--- src/rtl/pipelined_csel_adder_if.sv ---
// Operand/result handshake bundle for pipelined_csel_adder.
// The master drives operands and out_ready. The slave (the adder) returns
// in_ready and the result.
interface pipelined_csel_adder_if #(
  parameter int WIDTH = 64
);
  logic             in_valid;
  logic             in_ready;
  logic [WIDTH-1:0] a;
  logic [WIDTH-1:0] b;
  logic             cin;
  logic             sub;
  logic             out_valid;
  logic             out_ready;
  logic [WIDTH-1:0] sum;
  logic             c_out;
  logic             ovf;

  modport master (
    output in_valid, a, b, cin, sub, out_ready,
    input  in_ready, out_valid, sum, c_out, ovf
  );

  modport slave (
    input  in_valid, a, b, cin, sub, out_ready,
    output in_ready, out_valid, sum, c_out, ovf
  );
endinterface

--- src/rtl/pipelined_csel_adder.sv ---
// Pipelined WIDTH-bit adder/subtractor. Each stage resolves one BLK-bit slice.
// Stage k holds:
//   - sum slices 0..k, already resolved;
//   - the registered carry out of slice k;
//   - the operand slices still pending, shifted down so that the next slice
//     to resolve always sits in bits [BLK-1:0].
// Stalls are handled by a per-stage enable that lets bubbles collapse.
// The enable is combinational from out_ready back to in_ready.
module pipelined_csel_adder #(
  parameter int WIDTH = 64,
  parameter int BLK   = 16
) (
  input logic                  clk,
  input logic                  rst,
  pipelined_csel_adder_if.slave bus
);

  localparam int NBLK = WIDTH / BLK;

  if (WIDTH % BLK != 0) begin : g_bad_width
    $error("pipelined_csel_adder: WIDTH must be a multiple of BLK");
  end

  logic             v      [NBLK];
  logic             st_c   [NBLK];
  logic [WIDTH-1:0] st_sum [NBLK];
  logic [WIDTH-1:0] st_pa  [NBLK];
  logic [WIDTH-1:0] st_pb  [NBLK];
  logic [NBLK-1:0]  en;
  logic             full_acc;
  logic             c_msb;
  logic             in_ready_i;
  logic [WIDTH-1:0] b_eff;
  logic             cin_eff;

  assign b_eff   = bus.sub ? ~bus.b : bus.b;
  assign cin_eff = bus.cin ^ bus.sub;

  // A stage may load unless it and every stage downstream of it are full
  // while the consumer is stalling.
  always_comb begin
    full_acc = 1'b1;
    en       = '0;
    for (int k = NBLK - 1; k >= 0; k--) begin
      full_acc = full_acc & v[k];
      en[k]    = bus.out_ready | ~full_acc;
    end
  end

  assign in_ready_i = en[0] & ~rst;

  for (genvar k = 0; k < NBLK; k++) begin : g_stage
    logic             src_v;
    logic             src_c;
    logic [WIDTH-1:0] src_sum;
    logic [WIDTH-1:0] src_pa;
    logic [WIDTH-1:0] src_pb;
    logic [WIDTH-1:0] nxt_sum;
    logic [BLK:0]     slice;

    if (k == 0) begin : g_head
      assign src_v   = bus.in_valid & in_ready_i;
      assign src_c   = cin_eff;
      assign src_sum = '0;
      assign src_pa  = bus.a;
      assign src_pb  = b_eff;
    end else begin : g_tail
      assign src_v   = v[k-1];
      assign src_c   = st_c[k-1];
      assign src_sum = st_sum[k-1];
      assign src_pa  = st_pa[k-1];
      assign src_pb  = st_pb[k-1];
    end

    assign slice = {1'b0, src_pa[BLK-1:0]} + {1'b0, src_pb[BLK-1:0]}
                 + {{BLK{1'b0}}, src_c};

    // Merge the freshly resolved slice into the partial sum from upstream.
    always_comb begin
      nxt_sum = src_sum;
      nxt_sum[k*BLK +: BLK] = slice[BLK-1:0];
    end

    // Stage register: load upstream contents whenever this stage is enabled.
    always_ff @(posedge clk) begin
      if (rst) begin
        v[k]      <= 1'b0;
        st_c[k]   <= 1'b0;
        st_sum[k] <= '0;
        st_pa[k]  <= '0;
        st_pb[k]  <= '0;
      end else if (en[k]) begin
        v[k]      <= src_v;
        st_c[k]   <= slice[BLK];
        st_sum[k] <= nxt_sum;
        st_pa[k]  <= src_pa >> BLK;
        st_pb[k]  <= src_pb >> BLK;
      end
    end

    if (k == NBLK - 1) begin : g_last
      // Carry into the MSB, recovered from the MSB sum bit, feeds overflow.
      always_ff @(posedge clk) begin
        if (rst) begin
          c_msb <= 1'b0;
        end else if (en[k]) begin
          c_msb <= src_pa[BLK-1] ^ src_pb[BLK-1] ^ slice[BLK-1];
        end
      end
    end
  end

  assign bus.in_ready  = in_ready_i;
  assign bus.out_valid = v[NBLK-1];
  assign bus.sum       = st_sum[NBLK-1];
  assign bus.c_out     = st_c[NBLK-1];
  assign bus.ovf       = c_msb ^ st_c[NBLK-1];

endmodule

--- src/flat_wrapper.sv ---
// flat-port wrapper written by rule: the top's interface ports become plain ports
module pipelined_csel_adder_flat 
#(
  parameter int WIDTH = 64,
  parameter int BLK   = 16
)
  (clk, rst, bus_in_valid, bus_a, bus_b, bus_cin, bus_sub, bus_out_ready, bus_in_ready, bus_out_valid, bus_sum, bus_c_out, bus_ovf);
  pipelined_csel_adder_if #(.WIDTH(WIDTH)) bus_i ();
  input logic clk;
  input logic rst;
  input wire logic [$bits(bus_i.in_valid)-1:0] bus_in_valid;
  input wire logic [$bits(bus_i.a)-1:0] bus_a;
  input wire logic [$bits(bus_i.b)-1:0] bus_b;
  input wire logic [$bits(bus_i.cin)-1:0] bus_cin;
  input wire logic [$bits(bus_i.sub)-1:0] bus_sub;
  input wire logic [$bits(bus_i.out_ready)-1:0] bus_out_ready;
  output wire logic [$bits(bus_i.in_ready)-1:0] bus_in_ready;
  output wire logic [$bits(bus_i.out_valid)-1:0] bus_out_valid;
  output wire logic [$bits(bus_i.sum)-1:0] bus_sum;
  output wire logic [$bits(bus_i.c_out)-1:0] bus_c_out;
  output wire logic [$bits(bus_i.ovf)-1:0] bus_ovf;
  assign bus_i.in_valid = bus_in_valid;
  assign bus_i.a = bus_a;
  assign bus_i.b = bus_b;
  assign bus_i.cin = bus_cin;
  assign bus_i.sub = bus_sub;
  assign bus_i.out_ready = bus_out_ready;
  assign bus_in_ready = bus_i.in_ready;
  assign bus_out_valid = bus_i.out_valid;
  assign bus_sum = bus_i.sum;
  assign bus_c_out = bus_i.c_out;
  assign bus_ovf = bus_i.ovf;
  pipelined_csel_adder #(.WIDTH(WIDTH), .BLK(BLK)) u_core (.clk(clk), .rst(rst), .bus(bus_i));
endmodule
--- config.mk ---
export PLATFORM = ihp-sg13g2
export DESIGN_NAME = pipelined_csel_adder_flat
export DESIGN_NICKNAME = d
export VERILOG_FILES = /design/src/rtl/pipelined_csel_adder_if.sv /design/src/rtl/pipelined_csel_adder.sv /design/src/flat_wrapper.sv
export SDC_FILE = /design/constraint.sdc
export NUM_CORES = 1
export LEC_CHECK = 0
export ABC_AREA = 1
export BUFFER_PORTS_ARGS = -buffer_cell sg13g2_buf_2
export CORE_MARGIN = 30
export CORE_UTILIZATION = 52
export DETAILED_ROUTE_END_ITERATION = 8
export GPL_ROUTABILITY_DRIVEN = 1
export PLACE_DENSITY = 0.86
export SYNTH_ARGS = -nofsm -noshare
export SYNTH_HDL_FRONTEND = slang
export SYNTH_SLANG_ARGS = --single-unit
--- constraint.sdc ---
create_clock -name clk -period 1.75 [get_ports clk]
set_input_delay 0.0875 -clock clk [delete_from_list [all_inputs] [get_ports clk]]
set_output_delay 0.0875 -clock clk [all_outputs]
set_load 0.05 [all_outputs]
**Word-level counts from Yosys, hierarchy flattened**

Memories as Yosys holds them, arrays and structs flattened.
Index checks and enable logic that the tools add are counted.
W data, S select, Z words.

- $add $sub $neg: 8
- Multiplexer cells: 35
- Bitwise logic cells: 39

Operator list:

| kind | count |
|---|---|
| $mux W48 | 8 |
| $mux W64 | 5 |
| $add A16 B16 Y17 | 4 |
| $add A17 B1 Y17 | 4 |
| $not A64 Y64 | 1 |
| $or A1 B1 Y1 | 24 |
| $mux W1 | 22 |
| $and A1 B1 Y1 | 5 |
| $not A1 Y1 | 5 |
| $xor A1 B1 Y1 | 4 |

- Bits in registers: 1
- Bits in writable memories: 648
- Output and inout port bits: 68
- Word-level logic and storage cells: 88
- Memories kept: 5

Memory list:

| memory | depth | width | read ports | clocked after Yosys merged registers in | write ports | RTL line | source |
|---|---|---|---|---|---|---|---|
| u_core.st_sum | 4 | 64 | 4 | 0 | 4 | pipelined_csel_adder.sv:26 | `logic [WIDTH-1:0] st_sum [NBLK];` |
| u_core.st_pa | 4 | 48 | 3 | 0 | 4 | pipelined_csel_adder.sv:27 | `logic [WIDTH-1:0] st_pa [NBLK];` |
| u_core.st_pb | 4 | 48 | 3 | 0 | 4 | pipelined_csel_adder.sv:28 | `logic [WIDTH-1:0] st_pb [NBLK];` |
| u_core.st_c | 4 | 1 | 4 | 0 | 4 | pipelined_csel_adder.sv:25 | `logic st_c [NBLK];` |
| u_core.v | 4 | 1 | 4 | 0 | 4 | pipelined_csel_adder.sv:24 | `logic v [NBLK];` |

**Logic depth before layout (Yosys ltp)**

Gate-level depths: netlist of the first run.
An unclocked memory read counts as a cell.

- Depth in word-level cells: 10
- Gate-level depth with buffers: 26
- Mapped depth without buffers: 26

**Least setup slack after synthesis of the first run**

Ideal clock, no wire load.

- Path type: register to register
- Start: memory u_core.st_pb[0][0] in the netlist's numbering
- End: memory u_core.st_sum[1][30]
- Setup time: 0.120 ns
- Data arrival time: 1.735 ns
- Required time: 1.630 ns
- Path slack: -0.105 ns
- Stages on the path, launching flop included: 25
- Clock period less this slack: 1.855 ns
- Path through: dfrbpq_1 > xnor2_1 > o21ai_1 > nand2_1 > nand2_1 > nand2_1 > nand2_2 > nand2_1 > nand2_2 > nand2_1 > nand2_2 > nand2_1 > nand3_1 > nand3_1 > nand2b_1 > nand3_1 > nand3_1 > nand3_1 > nand2_1 > nand3_1 > nand2b_1 > nand2_1 > xor2_1 > nand2_1 > nand2_1

RTL lines:

| what | RTL line |
|---|---|
| from (decl) | pipelined_csel_adder.sv:28 |
| to (decl) | pipelined_csel_adder.sv:26 |

==> qor.yml, run 1 <==
detailed_routing:
  dr_total_vias: 15000
  drt_first_pass_iters: 4
  top_layer: "Metal5"
  ant_nets: 0
  route.detailed.drc: 0
  routed_via_density: 5.36
  drt_iter0_drc: 920
  wl_per_cell_um: 24.8
  wl_metal3_um: 25600
  wl_metal2_um: 39700
  wl_metal4_um: 3920
  wl_um: 69200
global_route:
  antenna_found_initial: 0
  gr-total-overflow: 0
  grt_max_degree: 9
  grt_first_pass_wirelength_um: 103000
  grt_pass1_vias: 14700
  track_usage_pct: 9.74
clock_tree:
  numCtsBuffers: 55
  cts_tree: "done"
  cts_max_path_buffers: 3
  clk-insertion-delay-late_ns: 0.32
  clkSinkCount: 361
  htreeDepth: 3
  clk_pin_slew_ns: 0.03
  root_buffer: "buf_8"
setup_path:
  cp.arrival_ns: 2.32
  start_kind: "register"
  end_kind: "register"
  worst-path-max-fanout: 3
  criticalPathCategory: "reg2reg"
  worstPathRequired_ns: 1.96
yosys:
  syn-cell-area_um2: 30100
  synth_cell_types: 23
  syn_inst: 1868
  yosysWarningCount: 1
  syn_avg_cell_area_um2: 16.1
  synth_ff_type: "dfrbpq_1"
  yosysSeqAreaShare_pct: 58.7
  ys_seq_elements: 361
placed_design:
  place_inst: 2577
  gp_congestion: 0.538
  dp_hpwl_um: 49300
  port_buffers: 201
timing:
  setup_ws_ns: -0.362
  timing.slew.headroom_pct: 88.4
  hold_viol: 0
  post-route-period-util_pct: 121
  fmax_mhz: 474
  setup_violations: 19
  drv_fanout: 0
  rsz0062_at_grt: "true"
  final_max_slew_viol_count: 0
  fin_skew_ns: 0.00965
  layout_min_cycle_time_ns: 2.11
  tightestPinTransition_ns: 0.290
floorplanning:
  die_area_um2: 90400
  io_pins: 202
  n_tap_cell: 0
  core_area_um2: 57200
  floorplan.initialDensity_pct: 52.7
  rows: 63
  die_y_um: 301
  die-width_um: 301
power:
  vdd_drop_max_mv: 9.37
  total_power_w: 0.0202
  total_leakage_power_nw: 1350
  power_per_cell_area_nw_per_um2: 498
final_layout:
  nets: 2929
  areaGrowthSynthToFinish_pct: 34.4
  stdcell_count: 2797
  num_antenna_cells: 0
  layout-drive-gt1-share_pct: 13.8
  fin_util_pct: 70.9
run_status:
  outcome: "finished, violations left"
  violations: "setup timing"
hold_path:
  hold_class: "in2reg"
flow_run:
  maxCapViolCount: 0
## cells by family after synthesis
| kind of cell | after synthesis | synth area share [%] |
|---|---|---|
| simple gates | 663 | 17.0 |
| other cells | 1 | 0.0241 |
| flops | 361 | 58.7 |
| buf+inv | 315 | 6.32 |
| compound gates | 417 | 12.6 |
| xor+xnor | 111 | 5.35 |
## final timing paths
path                       start              endpoint  slack (ns)  cells past startpoint
max reg2reg  u_core.st_pa[0][48]  u_core.st_sum[2][47]       -0.36                     23
max          u_core.st_pa[0][48]  u_core.st_sum[2][47]       -0.36                     23
min                          rst          u_core.c_msb        0.09                      4
min reg2reg  u_core.st_sum[3][5]   u_core.st_sum[3][5]        0.28                      2
## through the flow
step / instance area [um2] / TNS (ns) / hold slack [ns] / setup WS, ns
2_1_floorplan: 32800 / -0.560 / 0.187 / -0.102
3_3_place_gp: 35700 / -1.56 / 0.254 / -0.164
3_5_place_dp: 35700 / -3.89 / 0.257 / -0.272
4_1_cts: 40400 / -3.63 / 0.0881 / -0.255
5_1_grt: 40500 / -8.90 / 0.0828 / -0.567
6_report: 40500 / -4.77 / 0.0877 / -0.362
## registers in the layout (all words and copies together) (netlist names)
register,flops
u_core.st_sum,160
u_core.st_pa,96
u_core.st_pb,96
u_core.st_c,4
u_core.v,4
u_core.c_msb,1
## cells in the final DEF (no fill, tap or decap), drive strengths merged
cell / synthesis / routed
dfrbpq: 361 / 361
nand4: 1 / 1
a21o: 1 / 1
a21oi: 38 / 38
nand3b: 9 / 9
nand2: 517 / 517
or2: 2 / 2
xnor2: 60 / 60
nand3: 42 / 42
o21ai: 378 / 378
xor2: 51 / 51
tiehi: 1 / 361
buf: 82 / 551
nor2b: 15 / 15
inv: 233 / 234
and2: 3 / 3
nand2b: 18 / 18
nor2: 56 / 56
dlygate4sd3: 0 / 99
## repair_timing
item	in CTS	in global routing
setup endpoints to repair	104	189
hold buffers	99	0
pin swaps	9	32
setup buffers	77	38
resized for setup	21	49
endpoints found under the hold margin	100	0
## per-layer routing
| metal | global-route usage, % | up-vias |
|---|---|---|
| Metal1 | - | 7684 |
| Metal2 | 27.0 | 6750 |
| Metal3 | 13.1 | 551 |
| Metal4 | 0.293 | 4 |
| Metal5 | 0 | - |
## layout make-up
type                            count  area [um2]
Clock inverter                      1        5.44
Sequential cell                   361       17700
Multi-Input combinational cell   1191       10700
Tie cell                          361        2620
Clock buffer                       58        2430
Inverter                          233        1280
Timing Repair Buffer              592        5770
Fill cell                        2453       16700
## cell usage after synthesis (2+ instances only)
| cell | number | area [um2] |
|---|---|---|
| nand2_1 | 488 | 3540 |
| o21ai_1 | 378 | 3430 |
| dfrbpq_1 | 361 | 17700 |
| inv_1 | 233 | 1270 |
| buf_1 | 79 | 573 |
| xnor2_1 | 60 | 871 |
| nor2_1 | 56 | 406 |
| xor2_1 | 51 | 740 |
| nand3_1 | 42 | 381 |
| a21oi_1 | 37 | 336 |
| nand2_2 | 29 | 316 |
| nand2b_1 | 16 | 145 |
| nor2b_1 | 15 | 136 |
| nand3b_1 | 9 | 114 |
| and2_1 | 3 | 27.2 |
| buf_2 | 2 | 18.1 |
| nand2b_2 | 2 | 29.0 |
| or2_1 | 2 | 18.1 |
## power breakdown
part / total, W / internal [W] / switching [W]
Clock: 0.00678 / 0.00442 / 0.00235
Combinational: 0.00151 / 0.000626 / 0.000885
Sequential: 0.0119 / 0.0117 / 0.000151
Total: 0.0202 / 0.0168 / 0.00339
## critical path, stage by stage (launching register included)
cell and delay [ns]:
dfrbpq_2 0.19, xor2_1 0.15, nand2_2 0.09, o21ai_1 0.06, nand2_1 0.10, nand2_2 0.06
nand2_2 0.05, nand2_2 0.04, nand2_2 0.05, nand3_1 0.05, nand3_1 0.09, nand3_1 0.08
nand3_1 0.10, nand3_1 0.08, nand3_1 0.10, nand2b_1 0.09, nand3_1 0.08, nand2b_1 0.06
nand3_1 0.12, nand2b_1 0.08, nand2_2 0.09, a21oi_2 0.07, nand2b_1 0.06, nand2_1 0.03
No activity file was read; power rests on OpenSTA's default activity.
==> run 2: changes to the inputs <==
Settings changed: CORE_MARGIN 30 to 25.
==> run 2 against run 1 <==
The flow still finishes with violations (setup timing). Critical path type unchanged. Via count increased by 2.5%. Sequential share of layout area decreased by 0.22 points. Largest cell class unchanged. Clock skew increased by 0.0031 ns. Sequential power about the same. Largest power group unchanged. Die area decreased by 6.5%. Flip-flop and latch count unchanged. Critical path depth increased by 1. Non-clock buffer count increased by 35. Clock-buffer cell count unchanged. First-iteration DRC count increased by 21%.
==> qor.yml, run 2 (synthesis results as in run 1) <==
floorplanning:
  rows: 63  # unchanged
  core_area_um2: 57200  # unchanged
  die_area_um2: 84500  # -6.5%
  die_y_um: 291  # -3.3%
  floorplan.initialDensity_pct: 52.7  # unchanged
  n_tap_cell: 0  # unchanged
  io_pins: 202  # unchanged
  die-width_um: 291  # -3.3%
timing:
  rsz0062_at_grt: "true"
  timing.slew.headroom_pct: 88.7  # +0.26 points
  final_max_slew_viol_count: 0  # unchanged
  hold_viol: 0  # unchanged
  fmax_mhz: 451  # -4.7%
  tightestPinTransition_ns: 0.284  # -0.00652 ns
  post-route-period-util_pct: 127  # +6.0 points
  setup_ws_ns: -0.466  # -0.104 ns
  holdWs_ns: 0.0350  # -0.0528 ns
  drv_fanout: 0  # unchanged
  tns_ns: -7.24  # -2.47 ns
  fin_skew_ns: 0.0128  # +0.00312 ns
  setup_violations: 25  # +6
  layout_min_cycle_time_ns: 2.22  # +0.104 ns
global_route:
  track_usage_pct: 11.1  # +1.4 points
  grt_max_degree: 9  # unchanged
  grt_pass1_vias: 15500  # +5.6%
  grt_first_pass_wirelength_um: 111000  # +7.2%
  antenna_found_initial: 0  # unchanged
  gr-total-overflow: 0  # unchanged
clock_tree:
  cts_tree: "done"
  htreeDepth: 3  # unchanged
  clk_pin_slew_ns: 0.03  # about the same
  root_buffer: "buf_8"
  clk-insertion-delay-late_ns: 0.32  # about the same
  clkSinkCount: 361  # unchanged
  numCtsBuffers: 55  # unchanged
  cts_max_path_buffers: 3  # unchanged
setup_path:
  cp.arrival_ns: 2.42  # +0.10 ns
  start_kind: "register"
  worst-path-max-fanout: 2  # -1
  end_kind: "register"
  worstPathRequired_ns: 1.95  # about the same
  criticalPathCategory: "reg2reg"
power:
  total_leakage_power_nw: 1350  # -0.41%
  seqPwrFrac_pct: 58.7  # -0.2 points
  clkPwrFrac_pct: 33.8  # +0.2 points
  p_sw_w: 0.00347  # +2.6%
  p_sw_share_pct: 17.1  # +0.37 points
  p_int_w: 0.0168  # about the same
  power_per_cell_area_nw_per_um2: 498  # about the same
  combPwrFrac_pct: 7.6  # about the same
  vdd_drop_max_mv: 13.6  # +45%
final_layout:
  largestRegisters: "u_core.st_sum (160), u_core.st_pa (96), u_core.st_pb (96)"
  mostFrequentLayoutCells: "456 x nand2_1, 378 x o21ai_1, 361 x tiehi"
  largest_reg_flops: 160  # unchanged
  areaGrowthSynthToFinish_pct: 35.1
  largest-register: "u_core.st_sum"
  mostFrequentLayoutCell: "nand2_1"
  layout-drive-gt1-share_pct: 13.8  # +0.077 points
  nets: 2964  # +1.2%
  stdcell_count: 2832  # +1.3%
  num_antenna_cells: 0  # unchanged
placed_design:
  place_inst: 2578  # +0.039%
  gp_congestion: 0.539  # +0.35%
  port_buffers: 201  # unchanged
  dp_hpwl_um: 48000  # -2.7%
  pre_cts_ws_ns: -0.276  # -0.00398 ns
detailed_routing:
  wl_metal3_um: 25800  # +0.84%
  wl_per_cell_um: 25.3  # +2.3%
  ant_nets: 0  # unchanged
  wl_metal2_um: 40100  # +0.94%
  wl_um: 71700  # +3.6%
  route.detailed.drc: 0  # unchanged
  wl_metal4_um: 5790  # +48%
  routed_via_density: 5.42  # +1.2%
  drt_iter0_drc: 1114  # +21%
  drt_first_pass_iters: 5  # +1
  dr_total_vias: 15400  # +2.5%
run_status:
  violations: "setup timing"
  outcome: "finished, violations left"
flow_run:
  maxCapViolCount: 0  # unchanged
hold_path:
  hold_class: "in2reg"
run 2: layer usage:
layer   part of all wire, %  global-route usage [%]  up-vias
Metal1                    -                       -     7755
Metal2                   56                    30.5     6896
Metal3                   36                    14.4      710
Metal4                  8.1                    1.50        2
Metal5                0.057                       0        -
run 2: metrics by stage:
step / instance area [um2] / total power, W / utilization (%)
floorplan: 32800 / 0.0128 / -
global placement: 35700 / 0.0132 / 62.5
detailed placement: 35700 / 0.0132 / 62.5
CTS: 41100 / 0.0201 / 71.9
global route: 40700 / 0.0208 / 71.2
finish: 40700 / 0.0203 / 71.2
run 2: final cells by class:
type                            instances  area, um2
Clock buffer                           58       2430
Multi-Input combinational cell       1191      10700
Sequential cell                       361      17700
Clock inverter                          1       5.44
Tie cell                              361       2620
Timing Repair Buffer                  627       5960
Inverter                              233       1270
Fill cell                            2425      16500
run 2: path summary, 6_finish.rpt:
kind	startpoint	slack, ns	end	cells after the start
max reg2reg	u_core.st_pb[0][48]	-0.47	u_core.st_sum[2][46]	24
min	bus_b[61]	0.03	u_core.st_pb[0][45]	3
max	u_core.st_pb[0][48]	-0.47	u_core.st_sum[2][46]	24
min reg2reg	u_core.st_sum[1][0]	0.28	u_core.st_sum[2][0]	2
run 2: repair_timing:
| action | CTS | global route |
|---|---|---|
| pin swaps | 10 | 32 |
| resized for setup | 13 | 67 |
| setup endpoints to repair | 89 | 184 |
| hold endpoints to repair | 96 | 0 |
| hold buffers | 95 | 0 |
| setup buffers | 183 | 35 |
run 2: worst max-delay path, cell delays in order, from the launching register on:
cell	delay (ns)
dfrbpq_1	0.19
xor2_1	0.16
nand2_2	0.09
o21ai_1	0.09
nand2_2	0.09
nand2_2	0.05
nand2_2	0.05
nand2_2	0.04
nand2_2	0.06
nand3_1	0.06
nand3_1	0.10
nand3_1	0.07
nand3_1	0.12
nand3_1	0.08
nand3_1	0.11
nand2b_1	0.09
buf_2	0.09
nand2_2	0.04
o21ai_1	0.13
nand2_1	0.08
nand3_1	0.06
nand2_1	0.05
nand2_1	0.04
nand3_1	0.08
nand2_1	0.05
run 2: power by group through the flow:
| stage | Clock, W | Combinational (W) | Sequential, W |
|---|---|---|---|
| final | 0.00684 | 0.00153 | 0.0119 |
| after global routing | 0.00716 | 0.00169 | 0.0119 |
| after CTS | 0.00681 | 0.00145 | 0.0119 |
| after detailed placement | 0 | 0.00125 | 0.0120 |
| after global placement | 0 | 0.00121 | 0.0120 |
| after floorplan | 0 | 0.000748 | 0.0120 |
==> run 3: changes to the inputs <==
Settings changed: CELL_PAD_IN_SITES_DETAIL_PLACEMENT set to 1, CELL_PAD_IN_SITES_GLOBAL_PLACEMENT set to 1, CORE_UTILIZATION 52 to 42, CTS_CLUSTER_SIZE set to 8.
==> run 3 against run 2 <==
Clock skew grew 0.0093 ns. First-iteration DRC count grew 5.2%. Wire length grew 27%. Critical path depth shrank 1. Register-to-register slack lost 0.13 ns. Via count grew 6.8%. Non-clock buffer count grew 59. Flip-flop and latch count is the same. Worst hold slack lost 0.018 ns. Core utilization shrank 13 points. The run still ends with setup timing unresolved.
==> qor.yml, run 3 (synthesis results as in run 1) <==
run_status:
  outcome: "finished, violations left"
  violations: "setup timing"
setup_path:
  crit_family: "simple AND/OR/NAND/NOR gates"
  criticalPathCategory: "reg2reg"
  cp.arrival_ns: 2.57  # +0.15 ns
  slowest_delay_ns: 0.19  # about the same
  start_kind: "register"
  worstPathRequired_ns: 1.97  # +0.02 ns
  end_kind: "register"
  slowest_stage: "dfrbpq_2"
  worst-path-max-fanout: 3  # +1
  crit_top_cell: "nand3_1"
  crit_chain: "buf_1, inv_1, o21ai_1, nand2_1, nand2_2, nand2_2, nand2_2, nand2_2, nand3_1, nand3_1, nand3_1, nand3_1, nand3_1, nand3_1, nand2b_1, nand3_1, nand2b_1, nand3_1, nand2b_1, nand2_2, nor2_2, nand2b_1, nand2_1"
  cp_num_buf_inv: 2  # +1
final_layout:
  num_antenna_cells: 0  # unchanged
  mostFrequentLayoutCells: "450 x nand2_1, 378 x o21ai_1, 361 x tiehi"
  fillCellCount: 4788  # +97%
  largestRegisters: "u_core.st_sum (160), u_core.st_pa (96), u_core.st_pb (96)"
  areaGrowthSynthToFinish_pct: 37.8
  stdcell_count: 2891  # +2.1%
  largest_reg_flops: 160  # unchanged
  layout-drive-gt1-share_pct: 15.1  # +1.2 points
  largest-register: "u_core.st_sum"
  mostFrequentLayoutCell: "nand2_1"
  nets: 3023  # +2.0%
clock_tree:
  cts_tree: "done"
  numCtsBuffers: 55  # unchanged
  clk-insertion-delay-late_ns: 0.34  # +0.02 ns
  clk_pin_slew_ns: 0.03  # about the same
  cts_max_path_buffers: 3  # unchanged
  root_buffer: "buf_8"
  htreeDepth: 3  # unchanged
  clkSinkCount: 361  # unchanged
placed_design:
  port_buffers: 201  # unchanged
  dp_hpwl_um: 53900  # +12%
  gp_congestion: 0.514  # -4.8%
  place_inst: 2587  # +0.35%
detailed_routing:
  ant_nets: 0  # unchanged
  wl_metal2_um: 52800  # +32%
  routed_via_density: 5.67  # +4.6%
  wl_metal3_um: 31100  # +20%
  wl_um: 90700  # +27%
  route.detailed.drc: 0  # unchanged
  wl_metal4_um: 6840  # +18%
  drt_first_pass_iters: 4  # -1
  dr_total_vias: 16400  # +6.8%
  drt_iter0_drc: 1172  # +5.2%
  wl_per_cell_um: 31.4  # +24%
timing:
  setup_violations: 31  # +24%
  setup_ws_ns: -0.598  # -0.132 ns
  fin_skew_ns: 0.0221  # +0.00933 ns
  drv_fanout: 0  # unchanged
  holdWs_ns: 0.0169  # -0.0181 ns
  tightestPinTransition_ns: 0.301  # +0.0173 ns
  rsz0062_at_grt: "true"
  hold_viol: 0  # unchanged
  fmax_mhz: 426  # -5.6%
  post-route-period-util_pct: 134  # +7.6 points
  timing.slew.headroom_pct: 88.0  # -0.69 points
  layout_min_cycle_time_ns: 2.35  # +0.132 ns
  final_max_slew_viol_count: 0  # unchanged
floorplanning:
  n_tap_cell: 0  # unchanged
  rows: 70  # +11%
  floorplan.initialDensity_pct: 42.6  # -10 points
  die_area_um2: 101000  # +20%
  core_area_um2: 70700  # +24%
  io_pins: 202  # unchanged
  die-width_um: 318  # +9.3%
  die_y_um: 318  # +9.3%
global_route:
  track_usage_pct: 11.8  # +0.67 points
  antenna_found_initial: 0  # unchanged
  grt_max_degree: 9  # unchanged
  grt_pass1_vias: 17300  # +12%
  grt_first_pass_wirelength_um: 138000  # +25%
  gr-total-overflow: 0  # unchanged
hold_path:
  hold_class: "in2reg"
flow_run:
  maxCapViolCount: 0  # unchanged
power:
  power_per_cell_area_nw_per_um2: 499  # +0.20%
  total_leakage_power_nw: 1770  # +32%
  vdd_drop_max_mv: 16.2  # +19%
## run 3: where the power goes
group	internal, W	total, W	switching (W)
Combinational	0.000718	0.00177	0.00105
Clock	0.00443	0.00702	0.00259
Sequential	0.0117	0.0119	0.000174
Total	0.0169	0.0207	0.00382
## run 3: final cells by class
class,instances,area (um2),area share [%]
tie,361,2620,6.31
multi-input combinational,1191,10800,26.0
clock buffer,58,2430,5.87
sequential,361,17700,42.6
timing repair buffer,686,6690,16.1
clock inverter,1,5.44,0.0131
inverter,233,1280,3.08
## run 3: layer usage
layer / track usage, % / vias up / share of wire (%)
Metal4: 2.08 / 4 / 7.5
Metal3: 14.2 / 684 / 34
Metal1: - / 7869 / -
Metal2: 33.0 / 7848 / 58
Metal5: 0 / - / 0.026
## run 3: per-stage QoR
step / power [W] / utilization [%] / setup slack (ns) / setup TNS (ns) / cell area (um2)
3_3_place_gp: 0.0132 / 50.7 / -0.125 / -1.53 / 35900
6_report: 0.0207 / 58.7 / -0.598 / -11.12 / 41500
2_1_floorplan: 0.0128 / - / -0.102 / -0.560 / 32800
5_1_grt: 0.0212 / 58.7 / -0.770 / -15.54 / 41500
4_1_cts: 0.0204 / 59.2 / -0.288 / -5.85 / 41900
3_5_place_dp: 0.0133 / 50.7 / -0.428 / -5.86 / 35900
## run 3: worst min-delay path, delay by kind of cell
kind            cells  cell delay [ns]
xor+xnor            1             0.09
buf+inv             1             0.08
compound gates      1             0.06
## run 3: repair_timing
item                                    CTS  global route
hold buffers                             94             2
endpoints found under the hold margin    96             2
pin swaps                                25            42
endpoints found under the setup margin   33           186
setup buffers                           270            58
resized for setup                        17           118
## run 3: final timing paths
| path | cells after the start | from | slack (ns) | end |
|---|---|---|---|---|
| setup / recovery | 23 | u_core.st_pb[0][48] | -0.60 | u_core.st_sum[2][47] |
| hold reg to reg | 2 | u_core.st_sum[3][9] | 0.29 | u_core.st_sum[3][9] |
| hold / removal | 3 | bus_b[55] | 0.02 | u_core.st_pb[0][39] |
| setup reg to reg | 23 | u_core.st_pb[0][48] | -0.60 | u_core.st_sum[2][47] |
